==> config.mk <==
export PLATFORM = ihp-sg13g2
export DESIGN_NAME = bank_req_arb
export DESIGN_NICKNAME = d
export VERILOG_FILES = /design/src/rtl/bank_req_arb.sv
export SDC_FILE = /design/constraint.sdc
export NUM_CORES = 1
export LEC_CHECK = 0
export CAP_MARGIN = 20
export CORE_MARGIN = 20
export CORE_UTILIZATION = 32
export CTS_BUF_LIST = sg13g2_buf_2
export DETAILED_ROUTE_END_ITERATION = 12
export DONT_BUFFER_PORTS = 1
export PLACE_DENSITY_LB_ADDON = 0.25
export SYNTH_ARGS = -nofsm -noshare
export SYNTH_HDL_FRONTEND = slang
export SYNTH_SLANG_ARGS = --single-unit
==> constraint.sdc <==
create_clock -name clk -period 1 [get_ports clk]
set_input_delay 0.05 -clock clk [delete_from_list [all_inputs] [get_ports clk]]
set_output_delay 0.05 -clock clk [all_outputs]
set_load 0.05 [all_outputs]
==> src/rtl/bank_req_arb.sv <==
// Round-robin front end for a single-ported 16-bit bank shared by three requesters.
// Accepted requests issue one cycle later; reads return through an RD_LAT-deep tag pipeline.
module bank_req_arb #(
    parameter int unsigned ADDR_W = 8,
    parameter int unsigned RD_LAT = 1,
    parameter bit          WR_ACK = 1'b0
) (
    input  logic              clk,
    input  logic              rst,
    input  logic              p1_req_valid,
    output logic              p1_req_ready,
    input  logic              p1_we,
    input  logic [ADDR_W-1:0] p1_addr,
    input  logic [15:0]       p1_wdata,
    input  logic [1:0]        p1_req_tag,
    input  logic              p2_req_valid,
    output logic              p2_req_ready,
    input  logic              p2_we,
    input  logic [ADDR_W-1:0] p2_addr,
    input  logic [15:0]       p2_wdata,
    input  logic [1:0]        p2_req_tag,
    input  logic              p3_req_valid,
    output logic              p3_req_ready,
    input  logic              p3_we,
    input  logic [ADDR_W-1:0] p3_addr,
    input  logic [15:0]       p3_wdata,
    input  logic [1:0]        p3_req_tag,
    output logic              bank_en,
    output logic              bank_we,
    output logic [ADDR_W-1:0] bank_addr,
    output logic [15:0]       bank_wdata,
    input  logic [15:0]       bank_rdata,
    output logic              p1_resp_valid,
    output logic [15:0]       p1_resp_data,
    output logic [1:0]        p1_resp_tag,
    output logic              p2_resp_valid,
    output logic [15:0]       p2_resp_data,
    output logic [1:0]        p2_resp_tag,
    output logic              p3_resp_valid,
    output logic [15:0]       p3_resp_data,
    output logic [1:0]        p3_resp_tag
);

    typedef enum logic [1:0] {
        PTR_P1 = 2'd0,
        PTR_P2 = 2'd1,
        PTR_P3 = 2'd2
    } ptr_e;

    typedef struct packed {
        logic       vld;
        logic       rd;
        logic [1:0] port;
        logic [1:0] tag;
    } pipe_ent_t;

    ptr_e ptr_q, ptr_d;

    logic [2:0]        req_valid;
    logic [2:0]        req_we;
    logic [ADDR_W-1:0] req_addr  [3];
    logic [15:0]       req_wdata [3];
    logic [1:0]        req_tag   [3];

    logic [2:0] gnt_oh;
    logic [1:0] gnt_idx;
    logic       gnt_any;
    logic [2:0] cand;
    logic       accept;

    logic              bank_en_q, bank_we_q;
    logic [ADDR_W-1:0] bank_addr_q;
    logic [15:0]       bank_wdata_q;
    logic [1:0]        iss_port_q, iss_tag_q;

    pipe_ent_t pipe_q [RD_LAT];
    pipe_ent_t push_ent, exit_ent;

    logic [2:0]  resp_valid_q;
    logic [15:0] resp_data_q [3];
    logic [1:0]  resp_tag_q  [3];

    assign req_valid = {p3_req_valid, p2_req_valid, p1_req_valid};
    assign req_we    = {p3_we, p2_we, p1_we};
    assign req_addr  = '{p1_addr, p2_addr, p3_addr};
    assign req_wdata = '{p1_wdata, p2_wdata, p3_wdata};
    assign req_tag   = '{p1_req_tag, p2_req_tag, p3_req_tag};

    // Scan from the pointer, wrapping port 3 back to port 1; first valid port wins.
    always_comb begin
        gnt_oh  = '0;
        gnt_idx = '0;
        gnt_any = 1'b0;
        cand    = '0;
        for (int unsigned k = 0; k < 3; k++) begin
            cand = {1'b0, ptr_q} + 3'(k);
            if (cand >= 3'd3) cand = cand - 3'd3;
            if (!gnt_any && req_valid[cand[1:0]]) begin
                gnt_any          = 1'b1;
                gnt_idx          = cand[1:0];
                gnt_oh[cand[1:0]] = 1'b1;
            end
        end
    end

    assign accept       = gnt_any & ~rst;
    assign p1_req_ready = gnt_oh[0] & ~rst;
    assign p2_req_ready = gnt_oh[1] & ~rst;
    assign p3_req_ready = gnt_oh[2] & ~rst;

    always_comb begin
        ptr_d = ptr_q;
        if (accept) begin
            case (gnt_idx)
                2'd0:    ptr_d = PTR_P2;
                2'd1:    ptr_d = PTR_P3;
                default: ptr_d = PTR_P1;
            endcase
        end
    end

    always_ff @(posedge clk) begin
        if (rst) ptr_q <= PTR_P1;
        else     ptr_q <= ptr_d;
    end

    always_ff @(posedge clk) begin
        if (rst) begin
            bank_en_q    <= 1'b0;
            bank_we_q    <= 1'b0;
            bank_addr_q  <= '0;
            bank_wdata_q <= '0;
            iss_port_q   <= '0;
            iss_tag_q    <= '0;
        end else begin
            bank_en_q <= accept;
            bank_we_q <= accept & req_we[gnt_idx];
            if (accept) begin
                bank_addr_q  <= req_addr[gnt_idx];
                bank_wdata_q <= req_wdata[gnt_idx];
                iss_port_q   <= gnt_idx;
                iss_tag_q    <= req_tag[gnt_idx];
            end
        end
    end

    assign bank_en    = bank_en_q;
    assign bank_we    = bank_we_q;
    assign bank_addr  = bank_addr_q;
    assign bank_wdata = bank_wdata_q;

    // Silent writes still occupy a slot so read order and latency stay fixed.
    always_comb begin
        push_ent      = '0;
        push_ent.vld  = bank_en_q & (~bank_we_q | WR_ACK);
        push_ent.rd   = ~bank_we_q;
        push_ent.port = iss_port_q;
        push_ent.tag  = iss_tag_q;
    end

    always_ff @(posedge clk) begin
        if (rst) begin
            for (int unsigned k = 0; k < RD_LAT; k++) pipe_q[k] <= '0;
        end else begin
            pipe_q[0] <= push_ent;
            for (int unsigned k = 1; k < RD_LAT; k++) pipe_q[k] <= pipe_q[k-1];
        end
    end

    assign exit_ent = pipe_q[RD_LAT-1];

    always_ff @(posedge clk) begin
        if (rst) begin
            resp_valid_q <= '0;
            for (int unsigned p = 0; p < 3; p++) begin
                resp_data_q[p] <= '0;
                resp_tag_q[p]  <= '0;
            end
        end else begin
            resp_valid_q <= '0;
            if (exit_ent.vld) begin
                resp_valid_q[exit_ent.port] <= 1'b1;
                resp_data_q[exit_ent.port]  <= exit_ent.rd ? bank_rdata : 16'h0000;
                resp_tag_q[exit_ent.port]   <= exit_ent.tag;
            end
        end
    end

    assign p1_resp_valid = resp_valid_q[0];
    assign p2_resp_valid = resp_valid_q[1];
    assign p3_resp_valid = resp_valid_q[2];
    assign p1_resp_data  = resp_data_q[0];
    assign p2_resp_data  = resp_data_q[1];
    assign p3_resp_data  = resp_data_q[2];
    assign p1_resp_tag   = resp_tag_q[0];
    assign p2_resp_tag   = resp_tag_q[1];
    assign p3_resp_tag   = resp_tag_q[2];

endmodule

==> flow_summary_export.csv, run 1 <==
group,metric,value,unit
power_and_ir_drop,ir_worst_vdd,5.84,mV
setup_path,endpoint,"p3_req_ready",
setup_path,reg2reg_from,"iss_port_q[0]",
cells_and_area,antennaDiodeCount,0,
setup_path,critPathArrivalTime,1.23,ns
run,max-cap-violations,0,
drt,metal2_length,12200,um
timing,post-route-period-util,1.28,
synth,synth_seq_cells,94,
timing,finalClockSkew,0.0148,ns
run_status,status,"complete, but fails checks",
setup_path,cp_max_fo,3,
timing,layout_min_cycle_time,1.28,ns
drt,viasPerCell,5.66,
cells_and_area,fillerInstances,1441,
global_routing,grt-ovfl-total,0,
setup_path,path_buf_inv,4,
die,start_util,0.334,
timing,fmax,778,MHz
synth,synth_area_leaders,"dfrbpq_1 53%, o21ai_1 11%, nand3b_1 7.4%, nand2_1 6.2%, a221oi_1 4.5%",
cts,htree_levels,4,
setup_path,max_stage_delay,0.21,ns
timing,worstMarginPinSlew,0.253,ns
cts,root_buffer,"buf_2",
timing,rsz0062_at_grt,"yes",
drt,wire_per_inst,30.0,um
setup_path,worstSetupPathType,"reg -> out",
die,die_x,205,um
synth,ys_types,25,
timing,maxSlewViolCount,0,
cells_and_area,areaGrowthSynthToFinish,48.4,%
timing,slew_headroom,0.899,
min_path,hp-class,"in -> reg",
die,fp-row-count,42,
drt,drcViolationCount,0,
synth,yosys_warnings,1,
setup_path,reg2reg_depth,7,
drt,drt_iter0_drc,349,
cts,clk_latency,0.37,ns
drt,wl_metal3,12000,um
synth,synth_top_cell_by_area,"dfrbpq_1",
synth,ys.flop_type,"dfrbpq_1",
drt,wl_metal4,1730,um
setup_path,start_kind,"register",
drt,vias,4900,
setup_path,rr_endpoint,"bank_addr[3]",
setup_path,crit_path_start,"iss_port_q[0]",
power_and_ir_drop,leakagePower,931,nW
drt,drt_wl_total,26000,um
cells_and_area,drive_gt1_frac,0.125,
cts,cts_made_buffers,17,
die,design.die.area,42100,um^2
synth,ys_seq_area_frac,0.527,
timing,hold_ws,-0.112,ns
global_routing,grt_pass1_wl,37600,um
synth,syn-cell-area,8730,um^2
setup_path,cp_slowest_cell,"dfrbpq_2",
cts,numClockSinks,94,
setup_path,worst_setup_path_end_kind,"output port",
cells_and_area,final_common_cell,"dlygate4sd3_1",
die,core,26100,um^2
placed_design,hpwl,16400,um
timing,drv_fanout,2,
global_routing,grt_start_max_net_pins,95,
die,taps,0,
setup_path,required,0.95,ns
synth,synth_top_area_frac,0.527,
global_routing,antenna_found_initial,0,
setup_path,cp_top_family,"buffers and inverters",
placed_design,port_buffers,0,
placed_design,gp_congestion,0.635,
cts,path_clk_slew,0.08,ns
cells_and_area,utilization,0.496,
timing,finalSetupViolations,30,
setup_path,path_cells,"nand2b_2, buf_2, a21oi_2, o21ai_1, buf_8, buf_16, nor2_2, buf_8",
timing,setup_tns,-5.84,ns
global_routing,grt_pass1_vias,5147,
cells_and_area,layout_common_cells,"138 x dlygate4sd3_1, 108 x o21ai_1, 99 x buf_1, 94 x tiehi, 92 x dfrbpq_1",
setup_path,worst-path-stages,8,
timing,setup_ws,-0.285,ns
cells_and_area,nNetsFinal,955,
drt,drtPass1Iterations,4,
drt,ant_nets,0,
cts,cts_tree,"done",
synth,syn_inst,502,
run_status,failed_checks,"hold timing, fanout limit, setup timing",
setup_path,path_common_cell,"buf_8",
timing,finalHoldViolCount,9,
die,top_level_ports,188,
global_routing,grtUsageTotal,0.0798,
die,die_h,205,um
setup_path,rrSetupSlack,-0.28,ns
power_and_ir_drop,power_density,618,nW/um^2
synth,avgSynthCellArea,17.4,um^2
cts,clock_path_buffers,2,
-- worst min path at each step --
| stage | endpoint | slack (ns) | from | depth (start not counted) |
|---|---|---|---|---|
| after global placement | bank_we | 0.18 | p1_we | 2 |
| after floorplan | bank_we | 0.17 | p1_we | 2 |
| after CTS | iss_port_q[1] | -0.21 | rst | 1 |
| after global routing | ptr_q[0] | -0.17 | p3_req_valid | 3 |
| after detailed placement | bank_we | 0.18 | p1_we | 2 |
| final | ptr_q[0] | -0.11 | p3_req_valid | 3 |
-- power breakdown --
part,total [W],internal [W],switching [W]
registers,0.00527,0.00520,0.0000648
logic,0.00133,0.000645,0.000680
clock network,0.00142,0.000565,0.000859
-- per-stage QoR --
| step | instances | power [W] | setup WS (ns) | hold slack [ns] | instance area, um^2 |
|---|---|---|---|---|---|
| finish | 865 | 0.00802 | -0.285 | -0.112 | 13000 |
| global route | 865 | 0.00830 | -0.454 | -0.173 | 13000 |
| CTS | 862 | 0.00798 | -0.308 | -0.211 | 12800 |
| detailed placement | 682 | 0.00613 | -0.117 | 0.181 | 9820 |
| global placement | 682 | 0.00612 | -0.0925 | 0.180 | 9820 |
| floorplan | 595 | 0.00604 | -0.0386 | 0.171 | 9420 |
-- flip-flops by register name, indices dropped and copies added, names as in the netlist --
name,cells
bank_we,1
resp_data_q,48
iss_tag_q,2
iss_port_q,2
resp_valid_q,3
ptr_q,1
bank_en,1
resp_tag_q,6
pipe_q,6
bank_addr,8
bank_wdata,16
-- metal layers --
metal | vias up | share of wire | track usage
Metal1 | 2408 | - | -
Metal2 | 2254 | 0.47 | 0.191
Metal3 | 233 | 0.46 | 0.126
Metal4 | 5 | 0.066 | 0.00935
Metal5 | - | 0.00058 | 0
-- cell usage after synthesis, types with 2 or more instances --
cell,instances
o21ai_1,108
nand2b_1,4
inv_1,30
buf_1,18
buf_2,6
buf_16,5
nor2_1,35
nand3b_1,51
nand2_1,75
a221oi_1,27
nor2b_1,11
buf_4,8
a21oi_1,5
mux2_1,4
dfrbpq_1,94
a22oi_1,2
buf_8,11
-- timing repair --
action / CTS / global route
hold buffers: 134 / 5
hold endpoints to repair: 91 / 77
setup buffers: 46 / 7
pin swaps: 21 / 27
endpoints found under the setup margin: 46 / 66
gates resized for setup: 58 / 22
-- cells by family (layout without fill, tap and decap cells) --
logic type | count (synthesis) | count (layout) | share of synthesized area
AO/OA/AOI/OAI | 143 | 143 | 0.166
buffers and inverters | 78 | 348 | 0.109
flip-flops | 94 | 94 | 0.527
multiplexers | 4 | 4 | 0.00831
other | 1 | 94 | 0.000831
AND/OR/NAND/NOR | 182 | 182 | 0.189
-- tightest hold or removal path: cells and delay by family --
family,cells,cell delay [ns]
and+or+nand+nor,1,0.04
AOI/OAI and AO/OA,2,0.13
-- cell type report --
cell class / count / area (um^2) / area share
multi-input cells: 329 / 3270 / 0.252
inverters: 30 / 163 / 0.0126
clock buffers: 29 / 263 / 0.0203
clock inverters: 2 / 10.9 / 0.000840
tie cells: 94 / 682 / 0.0526
flip-flops and latches: 94 / 4610 / 0.355
repair buffers: 287 / 3970 / 0.306
Power figures use the tool's default switching activity.
==> run 2, diff against run 1 <==
--- a/config.mk
+++ b/config.mk
@@ -5,6 +5,7 @@
 export SDC_FILE = /design/constraint.sdc
 export NUM_CORES = 1
 export LEC_CHECK = 0
+export ABC_AREA = 1
 export CAP_MARGIN = 20
 export CORE_MARGIN = 20
 export CORE_UTILIZATION = 32
==> constraint.sdc (replaced) <==
create_clock -name clk -period 1.05 [get_ports clk]
set_input_delay 0.0525 -clock clk [delete_from_list [all_inputs] [get_ports clk]]
set_output_delay 0.0525 -clock clk [all_outputs]
set_load 0.05 [all_outputs]
==> run 2 against run 1 <==
The flow finishes with violations (fanout limit, setup timing). Largest cell class unchanged. Critical path depth grew 8. Sequential share of layout area shrank 1.2 points. Hold slack gained 0.24 ns. Via count shrank 3.5%. First-iteration DRC count shrank 38%. Synthesized cell count grew 16%. Final cell count grew 9.6%. Utilization grew 0.30 points.
==> flow_summary_export.csv, run 2 <==
group,metric,value,unit
global_routing,grt_start_max_net_pins,30,
power_and_ir_drop,ir_worst_vdd,24.7,mV
synth,yosys.area_share.simple,0.283,
timing,finalSetupViolations,33,
cts,clk_latency,0.37,ns
cts,path_clk_slew,0.09,ns
synth,synth_top_cell_by_area,"dfrbpq_1",
cells_and_area,antennaDiodeCount,0,
synth,synth_area_leaders,"dfrbpq_1 52%, nand2_1 7.7%, o21ai_1 5.9%, nand3_1 5.7%, inv_1 5.4%",
cts,clock_path_buffers,2,
synth,ys.flop_type,"dfrbpq_1",
cts,root_buffer,"buf_2",
global_routing,antenna_found_initial,0,
global_routing,grt_pass1_vias,4855,
placed_design,dp_slack,-0.317,ns
die,fp-row-count,43,
drt,drcViolationCount,0,
min_path,hp-class,"in -> reg",
drt,viasPerCell,4.99,
setup_path,critPathArrivalTime,1.89,ns
timing,setup_ws,-0.593,ns
setup_path,worstSetupPathType,"reg -> reg",
die,top_level_ports,188,
setup_path,worst_setup_path_end_kind,"register",
die,core,26900,um^2
cells_and_area,fillerInstances,1516,
timing,worstMarginPinSlew,0.285,ns
drt,wire_per_inst,25.4,um
placed_design,port_buffers,0,
global_routing,grtUsageTotal,0.0721,
cts,cts_made_buffers,17,
power_and_ir_drop,leakagePower,951,nW
cells_and_area,layout_common_cells,"119 x buf_1, 106 x dlygate4sd3_1, 94 x tiehi, 92 x dfrbpq_1, 86 x inv_1",
timing,rsz0062_at_grt,"yes",
timing,fmax,609,MHz
drt,ant_nets,0,
die,die_x,206,um
cts,cts_tree,"done",
synth,synth-compound-area-share,0.0995,
drt,wl_metal4,953,um
cells_and_area,largest_reg_flops,48,
synth,syn-cell-area,8830,um^2
synth,ys_types,26,
drt,top_layer,"Metal5",
global_routing,grt_pass1_wl,34300,um
synth,synth_comb_area_leader,"simple AND/OR/NAND/NOR gates",
die,taps,0,
drt,vias,4728,
drt,drt_wl_total,24000,um
synth,synth_top_area_frac,0.522,
setup_path,start_kind,"register",
cells_and_area,regArea,4610,um^2
cells_and_area,drive_gt1_frac,0.212,
power_and_ir_drop,power_density,1080,nW/um^2
power_and_ir_drop,power,0.0145,W
drt,drt_iter0_drc,217,
synth,avgSynthCellArea,15.2,um^2
drt,drtPass1Iterations,4,
cells_and_area,regMostFlops,"resp_data_q",
timing,finalHoldViolCount,0,
die,design.die.area,42500,um^2
synth,yosys_warnings,1,
placed_design,gp_congestion,0.597,
global_routing,grt-ovfl-total,0,
setup_path,required,1.30,ns
synth,muxShareOfSynthArea,0,
synth,synth_xor_xnor_area_share,0.00164,
cells_and_area,nNetsFinal,1037,
timing,slew_headroom,0.886,
timing,maxSlewViolCount,0,
run_status,status,"complete, but fails checks",
placed_design,hpwl,16800,um
cts,htree_levels,4,
synth,syn_inst,581,
cells_and_area,multi_input_area,3580,um^2
timing,drv_fanout,1,
timing,layout_min_cycle_time,1.64,ns
cells_and_area,final_common_cell,"buf_1",
synth,ys_seq_area_frac,0.522,
synth,synth_commonest_cells,"94 x dfrbpq_1, 94 x nand2_1, 88 x inv_1",
cells_and_area,areaGrowthSynthToFinish,52.1,%
die,die_h,206,um
timing,finalClockSkew,0.0126,ns
timing,post-route-period-util,1.56,
drt,wl_metal3,10900,um
run_status,failed_checks,"fanout limit, setup timing",
die,start_util,0.328,
cts,numClockSinks,94,
run,max-cap-violations,0,
drt,metal2_length,12200,um
synth,synth_seq_cells,94,
setup_path,cp_max_fo,8,
==> run 2: changes by cell type after synthesis, moves of 27 or more <==
cell	before	now
nand2b_1	4	32
nand3_1	1	55
o21ai_1	108	57
nand3b_1	51	1
a221oi_1	27	0
inv_1	30	88
==> run 2: metrics by stage <==
step | utilization | TNS [ns] | hold WS (ns) | std cells | instance area [um^2]
CTS | 0.478 | -29.41 | 0.0107 | 933 | 12900
finish | 0.499 | -15.78 | 0.125 | 948 | 13400
global placement | 0.389 | -6.59 | 0.154 | 775 | 10500
global route | 0.499 | -19.32 | 0.0710 | 948 | 13400
detailed placement | 0.389 | -9.49 | 0.158 | 775 | 10500
floorplan | - | -6.88 | 0.156 | 674 | 9510
==> run 2: final cells by class <==
| cell class | count | area share |
|---|---|---|
| clock inverter | 2 | 0.000810 |
| timing repair buffer | 272 | 0.278 |
| clock buffer | 30 | 0.0203 |
| tie | 94 | 0.0508 |
| inverter | 92 | 0.0411 |
| multi-input combinational | 364 | 0.266 |
| sequential | 94 | 0.343 |
==> run 2: final timing paths <==
kind | from | end | slack (ns) | cells past startpoint
setup / recovery | ptr_q[0] | bank_wdata[5] | -0.59 | 16
hold / removal | rst | pipe_q[0][3] | 0.12 | 2
setup reg to reg | ptr_q[0] | bank_wdata[5] | -0.59 | 16
hold reg to reg | bank_en | pipe_q[0][5] | 0.28 | 1
==> run 2: power by group <==
part / internal [W] / total, W / switching, W
sequential: 0.00548 / 0.00576 / 0.000281
clock: 0.000556 / 0.00139 / 0.000832
combinational: 0.00395 / 0.00738 / 0.00343
==> run 2: worst max-delay path, stage by stage (launching register included) <==
cell and delay (ns):
dfrbpq_2 0.23, xnor2_1 0.18, nand2_2 0.09, nand3_1 0.09
nor3_2 0.05, nor2b_2 0.05, nand2_2 0.08, buf_8 0.10
buf_8 0.07, buf_8 0.07, buf_16 0.08, buf_16 0.08
buf_1 0.07, nand2b_1 0.05, nor2b_2 0.12, nand2_2 0.06
a21oi_2 0.05
==> run 2: cell families (layout without fill, tap and decap cells) <==
group | after synthesis | count (layout)
AO/OA/AOI/OAI | 84 | 84
XOR/XNOR | 1 | 1
buffers and inverters | 122 | 396
flip-flops | 94 | 94
other | 1 | 94
AND/OR/NAND/NOR | 279 | 279
==> run 2: routing by layer <==
metal	vias up	track usage
Metal3	131	0.117
Metal4	4	0.00698
Metal2	2094	0.171
Metal1	2499	-
Metal5	-	0
==> run 2: timing repair <==
item                                    4_1_cts  5_1_grt
pin swaps                                    13       18
setup buffers                                23       15
gates resized for setup                      46       60
hold buffers                                105        1
endpoints found under the setup margin       40       72
hold endpoints to repair                     91        6
==> run 3, diff against run 2 <==
--- a/config.mk
+++ b/config.mk
@@ -7,6 +7,8 @@
 export LEC_CHECK = 0
 export ABC_AREA = 1
 export CAP_MARGIN = 20
+export CELL_PAD_IN_SITES_DETAIL_PLACEMENT = 1
+export CELL_PAD_IN_SITES_GLOBAL_PLACEMENT = 1
 export CORE_MARGIN = 20
 export CORE_UTILIZATION = 32
 export CTS_BUF_LIST = sg13g2_buf_2
==> run 3 against run 2 <==
The run still ends with fanout limit, setup timing unresolved. Hold slack got worse by 0.012 ns. Power fell by 0.46%. Clock skew rose by 0.0021 ns. Fmax fell by 0.55%. Sequential power barely moved. Sequential cell count did not move. Setup slack got worse by 0.0090 ns. Largest power group unchanged.
==> flow_summary_export.csv, run 3 (synthesis gave the netlist of run 2 again) <==
group,metric,value,unit
timing,setup_ws,-0.602,ns
cells_and_area,largest_reg_flops,48,
setup_path,worst_setup_path_end_kind,"output port",
timing,fmax,605,MHz
drt,drcViolationCount,0,
drt,wire_per_inst,28.3,um
cts,clock_path_buffers,2,
placed_design,post_dp_cell_area,10300,um^2
drt,vias,4766,
global_routing,grt_pass1_wl,37900,um
setup_path,cp_slowest_cell,"dfrbpq_2",
global_routing,antenna_found_initial,0,
setup_path,max_stage_delay,0.22,ns
cts,numClockSinks,94,
die,top_level_ports,188,
cells_and_area,layout_common_cells,"101 x dlygate4sd3_1, 94 x tiehi, 94 x buf_1, 92 x dfrbpq_1, 84 x inv_1",
setup_path,path_buf_inv,3,
power_and_ir_drop,power_density,1100,nW/um^2
timing,finalSetupViolations,33,
setup_path,cp_max_fo,3,
cts,root_buffer,"buf_2",
min_path,hp-class,"in -> reg",
cells_and_area,antennaDiodeCount,0,
drt,drt_iter0_drc,209,
setup_path,worstSetupPathType,"reg -> out",
cts,clk_latency,0.36,ns
power_and_ir_drop,leakagePower,865,nW
timing,worstMarginPinSlew,0.276,ns
timing,rsz0062_at_grt,"yes",
run,max-cap-violations,0,
drt,viasPerCell,5.19,
drt,ant_nets,0,
power_and_ir_drop,ir_worst_vdd,16.1,mV
die,core,26900,um^2
cts,cts_tree,"done",
placed_design,hpwl,18300,um
placed_design,gp_congestion,0.587,
run_status,status,"complete, but fails checks",
timing,maxSlewViolCount,0,
drt,drtPass1Iterations,4,
die,fp-row-count,43,
global_routing,grt_start_max_net_pins,35,
timing,slew_headroom,0.890,
die,die_x,206,um
setup_path,cp_top_family,"simple AND/OR/NAND/NOR gates",
drt,drt_wl_total,26000,um
placed_design,dp_slack,-0.365,ns
cells_and_area,fillerInstances,1859,
setup_path,start_kind,"register",
timing,post-route-period-util,1.57,
die,start_util,0.328,
placed_design,port_buffers,0,
setup_path,path_cells,"xnor2_1, nand2_2, nand3_1, nor2_1, nand3_1, nand2_2, nor2_2, buf_8, inv_8, nor2_2, buf_8",
cells_and_area,final_common_cell,"dlygate4sd3_1",
global_routing,grt_pass1_vias,5126,
cells_and_area,regMostFlops,"resp_data_q",
timing,drv_fanout,1,
cts,cts_made_buffers,17,
cts,path_clk_slew,0.08,ns
die,taps,0,
timing,finalHoldViolCount,0,
global_routing,grt-ovfl-total,0,
cells_and_area,fin_area,13200,um^2
timing,finalClockSkew,0.0147,ns
setup_path,rrSetupSlack,-0.55,ns
cells_and_area,areaGrowthSynthToFinish,49.1,%
die,die_h,206,um
run_status,failed_checks,"fanout limit, setup timing",
cells_and_area,nNetsFinal,1009,
setup_path,critPathArrivalTime,1.60,ns
timing,layout_min_cycle_time,1.65,ns
cells_and_area,drive_gt1_frac,0.233,
die,design.die.area,42500,um^2
cts,htree_levels,4,
setup_path,required,1.00,ns
cells_and_area,utilization,0.489,
global_routing,grtUsageTotal,0.0798,
timing,hold_ws,0.112,ns
## run 3: cell types whose count changed in the layout (fill, tap and decap cells not counted), moves of 4 or more
cell           before  now
buf_4               6    2
buf_1             119   94
buf_2              38   43
dlygate4sd3_1     106  101
## run 3: timing repair
item                                   CTS  global route
endpoints found under the hold margin   90             9
setup endpoints to repair               40            75
setup buffers                           22            14
resized for setup                       43            73
pin swaps                               15            18
gates cloned                             0             0
hold buffers                           100             1
## run 3: final cells by class
cell class / instances / area [um^2] / share of cell area
tie cells: 94 / 682 / 0.0518
inverters: 92 / 544 / 0.0413
clock inverters: 2 / 10.9 / 0.000827
repair buffers: 244 / 3440 / 0.261
flip-flops and latches: 94 / 4610 / 0.350
clock buffers: 29 / 263 / 0.0200
multi-input cells: 364 / 3620 / 0.275
## run 3: power by group
part	switching, W	internal [W]
logic	0.00350	0.00383
registers	0.000304	0.00549
clock network	0.000808	0.000538
total	0.00461	0.00985
## run 3: through the flow
| stage | total power [W] | setup TNS (ns) | cells |
|---|---|---|---|
| after floorplan | 0.00910 | -6.88 | 674 |
| after CTS | 0.0135 | -34.02 | 907 |
| after global placement | 0.0105 | -6.05 | 756 |
| final | 0.0145 | -16.39 | 919 |
| after global routing | 0.0151 | -19.86 | 919 |
| after detailed placement | 0.0107 | -9.91 | 756 |
## run 3: metal layers
layer	GRT usage	routed length, um
Metal5	0	0
Metal4	0.00254	716
Metal3	0.126	11400
Metal2	0.200	13900
## run 3: worst paths after layout
check / cells after the start / start / end
setup / recovery: 11 / iss_port_q[0] / p1_req_ready
setup reg to reg: 16 / iss_port_q[0] / bank_wdata[9]
hold reg to reg: 1 / iss_port_q[1] / pipe_q[0][3]
hold / removal: 5 / p1_req_valid / bank_addr[1]
## run 3: worst reg2reg max path: cells and delay by family, from the launching register on
family          cells  stage delay (ns)
compound gates      1             0.06
buf+inv             6             0.52
xor+xnor            1             0.17
flops               1             0.22
simple gates        8             0.52
